--- config.mk ---
export PLATFORM = asap7
export DESIGN_NAME = wb_ram_arbiter
export DESIGN_NICKNAME = d
export VERILOG_FILES = /design/src/rtl/wb_arb_pkg.sv /design/src/rtl/wb_arb_rr_pick.sv /design/src/rtl/wb_ram_arbiter.sv
export SDC_FILE = /design/constraint.sdc
export NUM_CORES = 1
export LEC_CHECK = 0
export BUFFER_PORTS_ARGS = -buffer_cell BUFx4_ASAP7_75t_R
export CAP_MARGIN = 30
export CELL_PAD_IN_SITES_DETAIL_PLACEMENT = 1
export CELL_PAD_IN_SITES_GLOBAL_PLACEMENT = 2
export CORE_AREA = 2 2 20.9 15.5
export CORNER = BC
export CTS_CLUSTER_SIZE = 12
export DETAILED_ROUTE_END_ITERATION = 6
export DIE_AREA = 0 0 22.9 17.5
export PLACE_DENSITY = 0.84
export SYNTH_ARGS = -nofsm -noshare
export SYNTH_HDL_FRONTEND = slang
export SYNTH_SLANG_ARGS = --single-unit
--- constraint.sdc ---
# times in ps, capacitances in fF
create_clock -name p_clk -period 250 [get_ports p_clk]
set_clock_uncertainty 15 [all_clocks]
set_input_delay 50 -clock p_clk [delete_from_list [all_inputs] [get_ports p_clk]]
set_output_delay 50 -clock p_clk [all_outputs]
set_load 1 [all_outputs]
--- src/rtl/wb_arb_pkg.sv ---
// Shared types and constants for the Wishbone RAM arbiter.
package wb_arb_pkg;

  typedef enum logic [1:0] {
    ARB_IDLE,
    ARB_GRANT,
    ARB_RELEASE
  } arb_state_t;

  localparam int unsigned MST_VIDEO_IN  = 0;
  localparam int unsigned MST_VIDEO_OUT = 1;
  localparam int unsigned MST_CPU       = 2;

  localparam int unsigned ADR_W = 32;
  localparam int unsigned DAT_W = 32;
  localparam int unsigned SEL_W = 4;

endpackage

--- src/rtl/wb_arb_rr_pick.sv ---
// Combinational winner selection: real-time master first, otherwise round-robin
// starting just after the previous owner.
module wb_arb_rr_pick #(
  parameter int unsigned NUM_MASTERS = 3,
  parameter int unsigned RT_MASTER   = 1,
  parameter int unsigned IDX_W       = $clog2(NUM_MASTERS)
) (
  input  logic [NUM_MASTERS-1:0] req,
  input  logic [IDX_W-1:0]       last_grant,
  output logic [NUM_MASTERS-1:0] pick,
  output logic [IDX_W-1:0]       pick_idx
);

  logic [IDX_W-1:0] cand;

  always_comb begin
    pick     = '0;
    pick_idx = '0;
    cand     = '0;
    if (req[RT_MASTER]) begin
      pick[RT_MASTER] = 1'b1;
      pick_idx        = IDX_W'(RT_MASTER);
    end else begin
      // Walk from the farthest candidate inwards so the nearest requester wins.
      for (int unsigned i = NUM_MASTERS; i >= 1; i--) begin
        cand = IDX_W'((32'(last_grant) + i) % NUM_MASTERS);
        if (req[cand]) begin
          pick       = '0;
          pick[cand] = 1'b1;
          pick_idx   = cand;
        end
      end
    end
  end

endmodule

--- src/rtl/wb_ram_arbiter.sv ---
// Shares one Wishbone RAM slave between several masters with real-time priority,
// round-robin fairness and bounded grant length. WB_ARB_TIMEOUT_EN adds a stall timeout.
module wb_ram_arbiter
  import wb_arb_pkg::*;
#(
  parameter int unsigned NUM_MASTERS    = 3,
  parameter int unsigned RT_MASTER      = MST_VIDEO_OUT,
  parameter int unsigned MAX_GRANT      = 32,
  parameter int unsigned TIMEOUT_CYCLES = 256
) (
  input  logic                                p_clk,
  input  logic                                p_resetn,
  input  logic [NUM_MASTERS-1:0]              m_wb_CYC_I,
  input  logic [NUM_MASTERS-1:0]              m_wb_STB_I,
  input  logic [NUM_MASTERS-1:0]              m_wb_WE_I,
  input  logic [NUM_MASTERS-1:0]              m_wb_LOCK_I,
  input  logic [NUM_MASTERS-1:0][ADR_W-1:0]   m_wb_ADR_I,
  input  logic [NUM_MASTERS-1:0][DAT_W-1:0]   m_wb_DAT_I,
  input  logic [NUM_MASTERS-1:0][SEL_W-1:0]   m_wb_SEL_I,
  output logic [DAT_W-1:0]                    m_wb_DAT_O,
  output logic [NUM_MASTERS-1:0]              m_wb_ACK_O,
  output logic [NUM_MASTERS-1:0]              m_wb_ERR_O,
  output logic [NUM_MASTERS-1:0]              m_wb_RTY_O,
  output logic                                s_wb_CYC_O,
  output logic                                s_wb_STB_O,
  output logic                                s_wb_WE_O,
  output logic                                s_wb_LOCK_O,
  output logic [ADR_W-1:0]                    s_wb_ADR_O,
  output logic [DAT_W-1:0]                    s_wb_DAT_O,
  output logic [SEL_W-1:0]                    s_wb_SEL_O,
  input  logic [DAT_W-1:0]                    s_wb_DAT_I,
  input  logic                                s_wb_ACK_I,
  input  logic                                s_wb_ERR_I,
  input  logic                                s_wb_RTY_I,
  output logic [NUM_MASTERS-1:0]              grant_o
);

  localparam int unsigned IDX_W  = $clog2(NUM_MASTERS);
  localparam int unsigned BEAT_W = $clog2(MAX_GRANT + 1);

  if (NUM_MASTERS < 2 || NUM_MASTERS > 8 || RT_MASTER >= NUM_MASTERS || MAX_GRANT < 1 ||
      TIMEOUT_CYCLES < 2) begin : g_param_check
    $error("wb_ram_arbiter: illegal parameter set");
  end

  arb_state_t             state_q, state_d;
  logic [NUM_MASTERS-1:0] grant_q, grant_d;
  logic [IDX_W-1:0]       last_grant_q, last_grant_d;
  logic [BEAT_W-1:0]      beat_q, beat_d;
  logic [NUM_MASTERS-1:0] pick;
  logic [IDX_W-1:0]       pick_idx;
  logic                   in_grant, others, preempt, bus_on, timeout_fire;

  wb_arb_rr_pick #(
    .NUM_MASTERS(NUM_MASTERS),
    .RT_MASTER  (RT_MASTER),
    .IDX_W      (IDX_W)
  ) u_pick (
    .req       (m_wb_CYC_I),
    .last_grant(last_grant_q),
    .pick      (pick),
    .pick_idx  (pick_idx)
  );

  assign in_grant = (state_q == ARB_GRANT);
  assign others   = |(m_wb_CYC_I & ~grant_q);
  // Preemption blanks the bus in its decision cycle so the owner cannot finish one more beat.
  assign preempt  = in_grant && (beat_q == BEAT_W'(MAX_GRANT)) && others &&
                    !m_wb_LOCK_I[last_grant_q];
  assign bus_on   = in_grant && !preempt;

  assign m_wb_DAT_O = s_wb_DAT_I;
  assign grant_o    = in_grant ? grant_q : '0;

  always_comb begin
    s_wb_CYC_O  = 1'b0;
    s_wb_STB_O  = 1'b0;
    s_wb_WE_O   = 1'b0;
    s_wb_LOCK_O = 1'b0;
    s_wb_ADR_O  = '0;
    s_wb_DAT_O  = '0;
    s_wb_SEL_O  = '0;
    m_wb_ACK_O  = '0;
    m_wb_ERR_O  = '0;
    m_wb_RTY_O  = '0;
    if (bus_on) begin
      s_wb_CYC_O                 = m_wb_CYC_I[last_grant_q];
      s_wb_STB_O                 = m_wb_CYC_I[last_grant_q] & m_wb_STB_I[last_grant_q];
      s_wb_WE_O                  = m_wb_WE_I[last_grant_q];
      s_wb_LOCK_O                = m_wb_LOCK_I[last_grant_q];
      s_wb_ADR_O                 = m_wb_ADR_I[last_grant_q];
      s_wb_DAT_O                 = m_wb_DAT_I[last_grant_q];
      s_wb_SEL_O                 = m_wb_SEL_I[last_grant_q];
      m_wb_ACK_O[last_grant_q]   = s_wb_ACK_I;
      m_wb_ERR_O[last_grant_q]   = s_wb_ERR_I | timeout_fire;
      m_wb_RTY_O[last_grant_q]   = s_wb_RTY_I;
    end
  end

  always_comb begin
    state_d      = state_q;
    grant_d      = grant_q;
    last_grant_d = last_grant_q;
    beat_d       = beat_q;
    unique case (state_q)
      ARB_IDLE: begin
        if (|m_wb_CYC_I) begin
          grant_d      = pick;
          last_grant_d = pick_idx;
          state_d      = ARB_GRANT;
        end
      end
      ARB_GRANT: begin
        if (bus_on && s_wb_ACK_I && beat_q != BEAT_W'(MAX_GRANT)) begin
          beat_d = beat_q + BEAT_W'(1);
        end
        if (timeout_fire || !m_wb_CYC_I[last_grant_q] || preempt) begin
          state_d = ARB_RELEASE;
        end
      end
      ARB_RELEASE: begin
        grant_d = '0;
        beat_d  = '0;
        state_d = ARB_IDLE;
      end
      default: state_d = ARB_IDLE;
    endcase
  end

  always_ff @(posedge p_clk or negedge p_resetn) begin
    if (!p_resetn) begin
      state_q      <= ARB_IDLE;
      grant_q      <= '0;
      last_grant_q <= IDX_W'(NUM_MASTERS - 1);
      beat_q       <= '0;
    end else begin
      state_q      <= state_d;
      grant_q      <= grant_d;
      last_grant_q <= last_grant_d;
      beat_q       <= beat_d;
    end
  end

`ifdef WB_ARB_TIMEOUT_EN
  localparam int unsigned STALL_W = $clog2(TIMEOUT_CYCLES);

  logic [STALL_W-1:0] stall_q, stall_d;
  logic               resp;

  assign resp         = s_wb_ACK_I | s_wb_ERR_I | s_wb_RTY_I;
  assign timeout_fire = s_wb_STB_O && !resp && (stall_q == STALL_W'(TIMEOUT_CYCLES - 1));

  always_comb begin
    stall_d = stall_q;
    if (!in_grant || resp) begin
      stall_d = '0;
    end else if (s_wb_STB_O) begin
      stall_d = stall_q + STALL_W'(1);
    end
  end

  always_ff @(posedge p_clk or negedge p_resetn) begin
    if (!p_resetn) begin
      stall_q <= '0;
    end else begin
      stall_q <= stall_d;
    end
  end
`else
  assign timeout_fire = 1'b0;
`endif

endmodule
# Word-level counts from Yosys, hierarchy flattened
# Cells that the tools add are included.
[totals] register_bits=13 input_bits=253 output_inout_bits=116 wordCells=111
[op_classes] add_sub_neg=4 div_mod_pow=3 order_cmp=8 n_eq_ne=7 mux=56 bitwise_logic=6 reduce_logical=23
[ops] op="32-bit binary-select mux with 2-bit select" n=2
[ops] op="32-bit 2-to-1 mux" n=4
[ops] op="32-bit by 2-bit modulo with 32-bit output, second input constant" n=3
[ops] op="3-bit 2-to-1 mux" n=8
[ops] op="1-bit 2-to-1 mux" n=18
[ops] op="1-bit binary-select mux with 2-bit select" n=7
[ops] op="3-bit AND" n=4
[ops] op="2-bit by 3-bit < comparator with 1-bit output, second input constant" n=4
[ops] op="2-bit 2-to-1 mux" n=6
[ops] op="6-bit case mux with 2 select lines" n=1
[ops] op="1-bit logical AND" n=10
[ops] op="4-bit binary-select mux with 2-bit select" n=1
[ops] op="1-bit demux with 2-bit select" n=4
[ops] op="2-bit by 1-bit greater-or-equal comparator with 1-bit output, second input constant" n=4
[ops] op="4-bit 2-to-1 mux" n=2
[ops] op="2-bit AND reduction" n=4
[ops] op="2-bit by 2-bit adder with 3-bit output, second input constant" n=2
[ops] op="6-bit by 1-bit adder with 6-bit output, second input constant" n=1
[ops] op="6-bit equality test, second input constant" n=1
[ops] op="6-bit 2-to-1 mux" n=1
[ops] op="6-bit inequality test, second input constant" n=1
[ops] op="3-bit case mux with 2 select lines" n=1
[ops] op="3-bit OR reduction" n=2
[ops] op="2-bit by 1-bit inequality test with 1-bit output, second input constant" n=2
[ops] op="11 further kinds" n=14

# Longest topological paths before layout
# Gate-level depths: netlist of the first run.
[depth] word_depth=12 ltp_mapped=6 depth_no_buf=5

# Hierarchy
# From an unflattened synthesis of the first run, not the netlist that was laid out.
[unflattened] cells_unflattened=456 area_unflattened_um2=47.370
[modules_own_cells] module="wb_ram_arbiter" n_inst=1 cells_per_inst=446 area_each_um2=46.612 seq_area_each_um2=4.928
[modules_own_cells] module="wb_arb_rr_pick" n_inst=1 cells_per_inst=10 area_each_um2=0.758 seq_area_each_um2=0.000

# Least setup slack after synthesis of the first run
# OpenSTA, ideal clock, no wires.
[synth_path] path_type="reg2out" startpoint="register last_grant_q[1]" endpoint="output port m_wb_ERR_O[0]" arrival_ps=173.3 required_time_ps=185.0 slack_ps=11.7 path_stages_with_launch=7 n_path_buf=1 cell_sequence="DFFASRHQNx1 -> INVx2 -> AO21x1 -> AOI22x1 -> AOI21x1 -> BUFx3 -> AND4x1"
[synth_between] elab_chain_len=7 word_cells_on_any_way=13 classes_between="2 x order compare; 5 x mux; 1 x bitwise; 5 x reduce/logical"
[synth_rtl] element="start: declaration" line_no="wb_ram_arbiter.sv:48" text="logic [IDX_W-1:0] last_grant_q, last_grant_d;"
[synth_rtl] element="start signal: assignment" line_no="wb_ram_arbiter.sv:134" text="last_grant_q <= IDX_W'(NUM_MASTERS - 1);"
[synth_rtl] element="start signal: assignment" line_no="wb_ram_arbiter.sv:139" text="last_grant_q <= last_grant_d;"
[synth_rtl] element="branches (longest 6 deep; another with 2-bit by 3-bit < comparator with 1-bit output)"
[synth_rtl] element="3-bit 2-to-1 mux (*)" line_no="wb_ram_arbiter.sv:86" text="if (bus_on) begin"
[synth_rtl] element="end: declaration" line_no="wb_ram_arbiter.sv:22" text="output logic [NUM_MASTERS-1:0] m_wb_ERR_O,"
# Every way passes the cells marked *. The select of a mux whose other input is x is not followed.

# Worst setup path in the final report of the first run
[layout_path] startpoint="register beat_q[0]" endpoint="output port s_wb_SEL_O[0]"
[layout_between] elab_chain_len=7
[layout_rtl] element="start: declaration" line_no="wb_ram_arbiter.sv:49" text="logic [BEAT_W-1:0] beat_q, beat_d;"
[layout_rtl] element="start signal: assignment" line_no="wb_ram_arbiter.sv:140" text="beat_q <= beat_d;"
[layout_rtl] element="6-bit equality test" line_no="wb_ram_arbiter.sv:68" text="assign preempt = in_grant && (beat_q == BEAT_W'(MAX_GRANT)) && others &&"
[layout_rtl] element="1-bit logical AND (3 in series)" line_no="wb_ram_arbiter.sv:68"
[layout_rtl] element="1-bit logical NOT" line_no="wb_ram_arbiter.sv:70" text="assign bus_on = in_grant && !preempt;"
[layout_rtl] element="1-bit logical AND" line_no="wb_ram_arbiter.sv:70"
[layout_rtl] element="4-bit 2-to-1 mux" line_no="wb_ram_arbiter.sv:86"
[layout_rtl] element="end: declaration" line_no="wb_ram_arbiter.sv:30" text="output logic [SEL_W-1:0] s_wb_SEL_O,"
# No other way between the ends.

==> metrics, run 1 <==
Starting DRT DRC Count 59; CP Launch Type flop; Crit Reg-Reg Startpoint state_q[1]; worst-skew pair later-pin latency 37 ps; Seq cells post-synth 13; M2 Wirelength 1.01 mm; GRT Residual Overflow 0; Leak Pwr 63.4 nW; crit end category primary output; IO buf count 304; area of the multi-input gates 36.7 µm²; Cell Area, Synth 44.5 µm²; global-route wire length before repair 3.42 mm; largest net degree at the start of global routing 41; DP Wirelength 2.08 mm; Design Area, Final 85.6 µm²; Crit Path Class reg2out; total number of vias 5577; DR pass1 iterations 4; FF-to-FF End beat_q[5]; Layout area overhead 92.2%; share of the synthesized area in the top cell type 28.9%; Initial Utilization 17.9%; final period utilization 121%; number of buffers on the longest clock path 2; gpl congestion 0.554; placed cell area 77.8 µm²; post-synth cell types 27; share of cells above drive strength 1 71.4%; max-cap violation count 0; M4 Routed Length 354 µm; Die Span Y 17.5 µm; run status complete, but fails checks; Pins Over Slew Limit 0; Final Util 34.3%; failing checks negative setup slack; full die area 401 µm²; Total GRT Usage 6.95%; CTS tree built; Top Ports 369; fillers 1481; Avg Cell Area, Syn 0.102 µm²; Async S/R FF share, synth 100%; Root Buffer BUFx4; Max FO, Critical Path 11; Synth Instances 436; H-Tree Level Count 1; vias in the first global route 5296; Synth area leader AND2x2; RSZ-0062 raised after global routing yes; Hold Fails Final Rpt 0; vias per cell 6.68; sequential cell area 4.93 µm²; Power Density 27300 nW/µm²; Cells after DPL 818; clock sink count 13; Routed WL per cell 3.04 µm; post-route DRC violation count 0; clock-pin transition on the worst setup and hold timing paths 13 ps; final setup vio count 80; R2R cell count 6; Tmin final 302 ps; Arr. time, crit path 237 ps; row cnt 49; worst hold path type in2async; fin worst setup slack -51.9 ps; Reg2Reg Setup Slack 34 ps; Die W 22.9 µm; Peak Freq 3310 MHz; routed wire length 2.54 mm; largest cells by area after synthesis AND2x2, AO22x1, AO21x1, DFFASRHQNx1, BUFx2; worst endpoint required time 185 ps; Peak VDD IR 5.46 mV; CTS buffer count 3; DRT antenna net count 0; core area 249 µm²; # nets final 991; Most used DFF post-synth DFFASRHQNx1; Final Hold Slack 9.33 ps; Setup WS pre-CTS -18.0 ps; part of the Yosys area used for sequential elements 11.1%; Synth Warn # 1; slew margin rel. 81.5%; M3 wire length 839 µm; Least-Margin Pin Slew 59.1 ps; Ant. Diodes 0; Layout Cells excl Fill 835
[worst max-delay path by stage]
stage	endpoint	slack (ps)	start
floorplan	m_wb_ERR_O[0]	12	last_grant_q[1]
global placement	m_wb_ACK_O[0]	-17	m_wb_CYC_I[1]
detailed placement	m_wb_ERR_O[0]	-18	m_wb_CYC_I[1]
CTS	s_wb_DAT_O[26]	-48	beat_q[0]
global route	s_wb_SEL_O[0]	-60	beat_q[0]
finish	s_wb_SEL_O[0]	-52	beat_q[0]
[power by group]
part           total (mW)  switching [mW]  internal [mW]
Combinational        2.16           0.833           1.32
Clock              0.0614          0.0276         0.0338
Sequential          0.121          0.0179          0.103
Total                2.34           0.878           1.46
[through the flow]
step | power (mW) | setup TNS, ps
floorplan | 1.22 | 0
global placement | 1.90 | -1006
detailed placement | 1.90 | -1118
CTS | 2.11 | -3463
global route | 2.44 | -4324
finish | 2.34 | -3656
[metal layers]
layer | vias up | GRT usage (%) | part of all wire, %
M1 | 2082 | - | -
M2 | 2754 | 15.0 | 40
M3 | 493 | 10.1 | 33
M4 | 212 | 4.90 | 14
M5 | 34 | 4.46 | 12
M6 | 2 | 0.801 | 1.1
M7 | - | 0 | 0
[cell usage after synthesis (4+ instances only)]
cell / n
BUFx2: 63
AND2x2: 147
AO21x1: 74
AO22x1: 71
BUFx3: 8
DFFASRHQNx1: 13
AND4x1: 4
INVx1: 10
OAI21x1: 5
AND3x1: 14
[state kept, by name, summed over array words and instances, names as in the netlist]
register	count
beat_q	6
last_grant_q	2
state_q	2
grant_q	3
[repair_timing]
| item | 4_1_cts | 5_1_grt |
|---|---|---|
| pin swaps | 4 | 34 |
| endpoints found under the setup margin | 81 | 81 |
| resized for setup | 61 | 91 |
| endpoints found under the hold margin | 5 | 0 |
| setup buffers | 1 | 5 |
| hold buffers | 1 | 0 |
| cloned | 1 | 5 |
[worst max-delay path: stages (launching register included)]
cell	delay, ps
DFFASRHQNx1	45
AND4x1	24
AND3x1	22
AND2x2	16
AOI21x1	15
BUFx6f	21
BUFx12f	16
AND2x2	16
BUFx4	18
[layout make-up]
cell class                 count  area share [%]
timing repair buffer         357            46.2
multi-input combinational    338            42.9
sequential                    13            5.76
tap                           98            3.34
inverter                      12           0.681
tie                           13           0.664
clock buffer                   4           0.443
[logic make-up (layout without fill, tap and decap cells)]
kind of cell | after synthesis | after routing | share of synthesized area (%)
flops | 13 | 13 | 11.1
compound gates | 159 | 159 | 39.3
simple gates | 176 | 176 | 34.9
xor+xnor | 3 | 3 | 1.08
buf+inv | 84 | 373 | 13.5
other cells | 1 | 13 | 0.0982
[cell usage in the layout, fill, tap and decap left out, types with 2 or more instances in the layout]
cell type	n
OR3x1	3
AND4x1	4
BUFx4	273
NOR2x1	2
BUFx2	3
AOI21x1	3
BUFx12f	11
OAI21x1	5
AO22x1	62
TIEHIx1	13
AND3x1	14
BUFx3	27
DFFASRHQNx1	13
AND2x2	95
BUFx6f	39
INVx1	10
AND2x4	52
BUFx4f	8
AO21x1	74
AO32x1	3
NAND2x1	3
XNOR2x2	2
AO22x2	9
Note: power is estimated with default switching activity, not from simulation.
==> inputs of run 2 (changes only) <==
--- a/config.mk
+++ b/config.mk
@@ -14,7 +14,8 @@
 export CTS_CLUSTER_SIZE = 12
 export DETAILED_ROUTE_END_ITERATION = 6
 export DIE_AREA = 0 0 22.9 17.5
-export PLACE_DENSITY = 0.84
+export PLACE_DENSITY_LB_ADDON = 0.12
+export RECOVER_POWER = 100
 export SYNTH_ARGS = -nofsm -noshare
 export SYNTH_HDL_FRONTEND = slang
 export SYNTH_SLANG_ARGS = --single-unit
==> constraint.sdc (replaced) <==
# times in ps, capacitances in fF
create_clock -name p_clk -period 250 [get_ports p_clk]
set_clock_uncertainty 15 [all_clocks]
set_input_delay 75 -clock p_clk [delete_from_list [all_inputs] [get_ports p_clk]]
set_output_delay 75 -clock p_clk [all_outputs]
set_load 1 [all_outputs]
==> run 2 against run 1 <==
Compared with the run above: first-iteration DRC count up 32%; largest cell class unchanged; register-to-register slack worse by 16 ps; flip-flop and latch count unchanged; die area unchanged; utilization down 0.95 points; global-route usage up 0.37 points; the flow still finishes with violations (negative setup slack); sequential share of layout area up 0.16 points; critical path type unchanged; largest power group unchanged; worst hold slack better by 17 ps.
==> metrics, run 2 (synthesis gave the netlist of run 1 again) <==
worst endpoint required time 160 ps; max-cap violation count 0; Comb pwr share 91.8%; run status complete, but fails checks; Worst Path Buf+Inv 4; Power Total 2.17 mW; Least-Margin Pin Slew 57.2 ps; DP Wirelength 2.15 mm; core area 249 µm²; clock sink count 13; Worst path slowest cell DFFASRHQNx1; Ant. Diodes 0; share of cells above drive strength 1 70.3%; largest net degree at the start of global routing 42; final period utilization 129%; Clock power frac 2.8%; Initial Utilization 17.9%; placed cell area 80.2 µm²; clock-pin transition on the worst setup and hold timing paths 13 ps; full die area 401 µm²; RSZ-0062 raised after global routing yes; Die Span Y 17.5 µm; Layout area overhead 86.9%; worst hold path type in2async; number of buffers on the longest clock path 2; Sw Share 38.1%; Cell Int Power 1.35 mW; crit end category primary output; Top Ports 369; final setup vio count 81; Total GRT Usage 7.32%; Arr. time, crit path 234 ps; worst-skew pair later-pin latency 37 ps; fin worst setup slack -73.5 ps; post-route DRC violation count 0; crit-path cells BUFx3, AND2x4, AO21x1, AOI22x1, AOI21x1, BUFx6f, BUFx12f, AND2x2, BUFx4; Crit Path Class reg2out; vias per cell 6.56; GRT Residual Overflow 0; Cells after DPL 825; routed wire length 2.56 mm; Peak Freq 3090 MHz; failing checks negative setup slack; switching pwr 829 µW; Top delay family on crit path buffers and inverters; gpl congestion 0.557; vias in the first global route 5450; CTS buffer count 3; Hold Fails Final Rpt 0; Reg power frac 5.4%; largest reg by FF count beat_q; Power Density 26100 nW/µm²; Tmin final 323 ps; Design Area, Final 83.2 µm²; max FFs per register 6; global-route wire length before repair 3.61 mm; biggest regs beat_q (6), grant_q (3); DRT antenna net count 0; Leak Pwr 59.8 nW; Layout Cells excl Fill 839; commonest non-fill, non-tap cells in the layout BUFx4, AND2x2, AO21x1, AO22x1, AND2x4; slew margin rel. 82.1%; IO buf count 304; worst stage delay on the critical path 43 ps; H-Tree Level Count 1; DR pass1 iterations 4; Peak VDD IR 5.45 mV; TNS Setup -5447 ps; CTS tree built; Max FO, Critical Path 12; Root Buffer BUFx4; CP Launch Type flop; Final Hold Slack 26.6 ps; # nets final 995; Routed WL per cell 3.05 µm; Die W 22.9 µm; hold_buf cts 0; most common cell after layout, fill and taps aside BUFx4; Pins Over Slew Limit 0; total number of vias 5507; Starting DRT DRC Count 78; row cnt 49
run 2: stage by stage:
stage	worst slack (ps)	util, %
after detailed placement	-69.7	32.2
after global placement	-69.6	32.2
final	-73.5	33.4
after global routing	-83.4	33.4
after floorplan	-30.0	-
after CTS	-74.0	33.2
run 2: final timing paths:
| kind | start | endpoint | slack (ps) | cells after the start |
|---|---|---|---|---|
| max | last_grant_q[1] | s_wb_ADR_O[8] | -73 | 9 |
| max in group asynchronous | p_resetn | last_grant_q[1] | 167 | 1 |
| max reg2reg | last_grant_q[1] | last_grant_q[1] | 18 | 9 |
| min reg2reg | grant_q[1] | grant_q[1] | 38 | 2 |
| min | p_resetn | beat_q[0] | 27 | 1 |
| min in group p_clk | grant_q[1] | grant_q[1] | 38 | 2 |
run 2: area by class of cell:
type | count | area (µm²)
inverters | 12 | 0.539
fillers | 1537 | 166
well taps | 98 | 2.86
clock buffers | 4 | 0.379
multi-input cells | 338 | 35.6
repair buffers | 361 | 38.3
tie cells | 13 | 0.569
flip-flops and latches | 13 | 4.93
run 2: power by group through the flow:
| stage | sequential, mW | combinational, mW | clock (mW) |
|---|---|---|---|
| final | 0.119 | 2.00 | 0.0598 |
| after CTS | 0.119 | 2.01 | 0.0612 |
| after global routing | 0.120 | 2.10 | 0.0639 |
| after floorplan | 0.135 | 1.17 | 0 |
| after detailed placement | 0.124 | 1.90 | 0 |
| after global placement | 0.124 | 1.89 | 0 |
run 2: layer usage:
| layer | wire length [µm] | share of wire, % | track usage (%) |
|---|---|---|---|
| M2 | 944 | 37 | 14.7 |
| M7 | 0 | 0 | 0 |
| M6 | 17 | 0.66 | 0.544 |
| M5 | 296 | 12 | 4.21 |
| M4 | 438 | 17 | 6.37 |
| M3 | 867 | 34 | 11.1 |
run 2: timing repair:
| action | 4_1_cts | 5_1_grt |
|---|---|---|
| gates resized for setup | 54 | 6 |
| gates cloned | 2 | 0 |
| setup buffers | 5 | 3 |
| pin swaps | 11 | 2 |
| setup endpoints to repair | 81 | 82 |
==> inputs of run 3 (changes only) <==
--- a/config.mk
+++ b/config.mk
@@ -9,13 +9,15 @@
 export CAP_MARGIN = 30
 export CELL_PAD_IN_SITES_DETAIL_PLACEMENT = 1
 export CELL_PAD_IN_SITES_GLOBAL_PLACEMENT = 2
-export CORE_AREA = 2 2 20.9 15.5
+export CORE_AREA = 2 2 21 15.6
 export CORNER = BC
 export CTS_CLUSTER_SIZE = 12
 export DETAILED_ROUTE_END_ITERATION = 6
-export DIE_AREA = 0 0 22.9 17.5
+export DIE_AREA = 0 0 23 17.6
 export PLACE_DENSITY_LB_ADDON = 0.12
 export RECOVER_POWER = 100
 export SYNTH_ARGS = -nofsm -noshare
 export SYNTH_HDL_FRONTEND = slang
+export SYNTH_HIERARCHICAL = 1
+export SYNTH_MINIMUM_KEEP_SIZE = 0
 export SYNTH_SLANG_ARGS = --single-unit
==> run 3 against run 2 <==
Compared with the run above: flip-flop and latch count stayed put; die area increased by 1.0%; largest power group unchanged; critical path type unchanged; critical endpoint is now s_wb_ADR_O[9]; count of clock-buffer cells in the layout did not move; area after synthesis increased by 6.4%; global-route usage about the same; synthesized cell count is 4.6% higher; the flow still finishes with violations (negative setup slack); utilization grew 0.98 points; maximum frequency is 3.7% lower; non-clock buffer count shrank 8; register-to-register slack better by 6 ps.
==> metrics, run 3 <==
Arr. time, crit path 246 ps; most common cell after layout, fill and taps aside BUFx4; Worst path slowest cell DFFASRHQNx1; fin worst setup slack -85.8 ps; commonest non-fill, non-tap cells in the layout BUFx4, AND2x2, AO21x1, AO22x1, BUFx6f; DR pass1 iterations 4; # nets final 1002; Ant. Diodes 0; most common cell in the synthesized netlist AND2x2; Layout area overhead 81.3%; Reg2Reg Setup Slack 24 ps; Top delay family on crit path buffers and inverters; RSZ-0062 raised after global routing yes; H-Tree Level Count 1; largest net degree at the start of global routing 53; full die area 405 µm²; worst hold path type in2async; clock-pin transition on the worst setup and hold timing paths 13 ps; row cnt 49; Cell Area, Synth 47.4 µm²; Routed WL per cell 3.10 µm; run status complete, but fails checks; critical path launch point last_grant_q[0]; clock sink count 13; DRT antenna net count 0; Async S/R FF share, synth 100%; total number of vias 5540; Crit Path Class reg2out; Seq cells post-synth 13; Final Hold Slack 26.3 ps; largest reg by FF count beat_q; max FFs per register 6; share of cells above drive strength 1 69.5%; worst endpoint required time 160 ps; Leak Pwr 63.0 nW; Least-Margin Pin Slew 56.4 ps; Design Area, Final 85.9 µm²; vias per cell 6.55; Peak VDD IR 5.11 mV; Total GRT Usage 7.34%; max-cap violation count 0; CTS buffer count 3; Most used DFF post-synth DFFASRHQNx1; Power Total 2.40 mW; GRT Residual Overflow 0; Power Density 28000 nW/µm²; Die W 23 µm; failing checks negative setup slack; gpl congestion 0.567; final setup vio count 81; DP Wirelength 2.19 mm; post-route DRC violation count 0; Initial Utilization 18.9%; Peak Freq 2980 MHz; share of the synthesized area in the top cell type 25.3%; Synth Instances 456; worst stage delay on the critical path 51 ps; fillers 1527; global-route wire length before repair 3.63 mm; placed cell area 80.2 µm²; IO buf count 304; Hold Fails Final Rpt 0; Worst Path Buf+Inv 4; vias in the first global route 5561; hold_buf cts 0; CP Launch Type flop; biggest regs beat_q (6), grant_q (3); worst-skew pair later-pin latency 37 ps; part of the Yosys area used for sequential elements 10.4%; number of buffers on the longest clock path 2; crit end category primary output; Starting DRT DRC Count 50; Root Buffer BUFx4; Avg Cell Area, Syn 0.104 µm²; post-synth cell types 31; routed wire length 2.63 mm; CTS tree built; slew margin rel. 82.4%; Synth area leader AND2x2; Synth top cells by count AND2x2, AO21x1, AO22x1; WP depth 8; Die Span Y 17.6 µm; FF-to-FF End state_q[1]; Synth Warn # 33; Top Ports 369; largest cells by area after synthesis AND2x2, AO22x1, AO21x1, DFFASRHQNx1, BUFx2; Max FO, Critical Path 32; crit-path cells BUFx3, INVx2, AO21x1, AO22x2, OA21x2, BUFx12f, AND2x2, BUFx4; R2R cell count 10; Tmin final 336 ps; Pins Over Slew Limit 0; final period utilization 134%; Crit Reg-Reg Startpoint last_grant_q[0]; CP endpoint s_wb_ADR_O[9]; core area 250 µm²
==> run 3: cell count changes after synthesis, moves of 3 or more <==
cell,before,now
AND2x2,147,137
AND2x4,0,11
AND4x1,4,1
AND4x2,0,3
AO21x1,74,78
AO22x1,71,75
BUFx2,63,67
BUFx3,8,0
BUFx6f,1,8
INVx1,10,15
OR4x1,0,3
==> run 3: worst min path at each step <==
stage	from	to	slack (ps)	cells after the start
after global placement	grant_q[0]	grant_q[0]	37	2
after detailed placement	grant_q[2]	grant_q[2]	36	2
after floorplan	grant_q[0]	grant_q[0]	33	2
after CTS	p_resetn	beat_q[0]	24	1
final	p_resetn	beat_q[2]	26	1
after global routing	p_resetn	beat_q[2]	27	1
==> run 3: area by class of cell <==
class | instances | area [µm²] | share of cell area [%]
tap | 98 | 2.86 | 3.33
clock buffer | 4 | 0.379 | 0.441
inverter | 18 | 0.846 | 0.985
tie | 13 | 0.569 | 0.662
timing repair buffer | 353 | 39.0 | 45.4
sequential | 13 | 4.93 | 5.74
multi-input combinational | 347 | 37.3 | 43.4
==> run 3: kinds of logic (layout without fill, tap and decap cells) <==
logic type,Yosys count,count (layout),synth area share [%]
other,1,13,0.0923
DFF,13,13,10.4
and+or+nand+nor,182,182,35.4
buffers and inverters,95,375,15.6
AOI/OAI and AO/OA,165,165,38.4
==> run 3: layer usage <==
layer | wire length [µm] | GRT usage [%] | up-vias
M1 | - | - | 2133
M2 | 910 | 14.1 | 2718
M3 | 900 | 11.2 | 417
M4 | 394 | 5.49 | 254
M5 | 413 | 6.04 | 18
M6 | 6 | 0.254 | 0
M7 | 0 | 0 | -
==> run 3: report_power, final <==
part	internal, mW	switching (mW)
clock network	0.0338	0.0261
logic	1.37	0.851
registers	0.101	0.0188
==> run 3: what timing repair did <==
item / in CTS / in global routing
cloned: 4 / 0
setup buffers: 3 / 4
gates resized for setup: 101 / 43
endpoints found under the setup margin: 81 / 81
pin swaps: 10 / 19
==> run 3: per-stage QoR <==
stage	worst slack, ps	cells	TNS, ps	util (%)
after floorplan	-36.5	468	-2210	-
after global placement	-77.1	832	-5734	32.1
after detailed placement	-77.0	832	-5762	32.1
after CTS	-82.4	842	-6200	33.7
after global routing	-93.4	846	-6884	34.3
final	-85.8	846	-6237	34.3
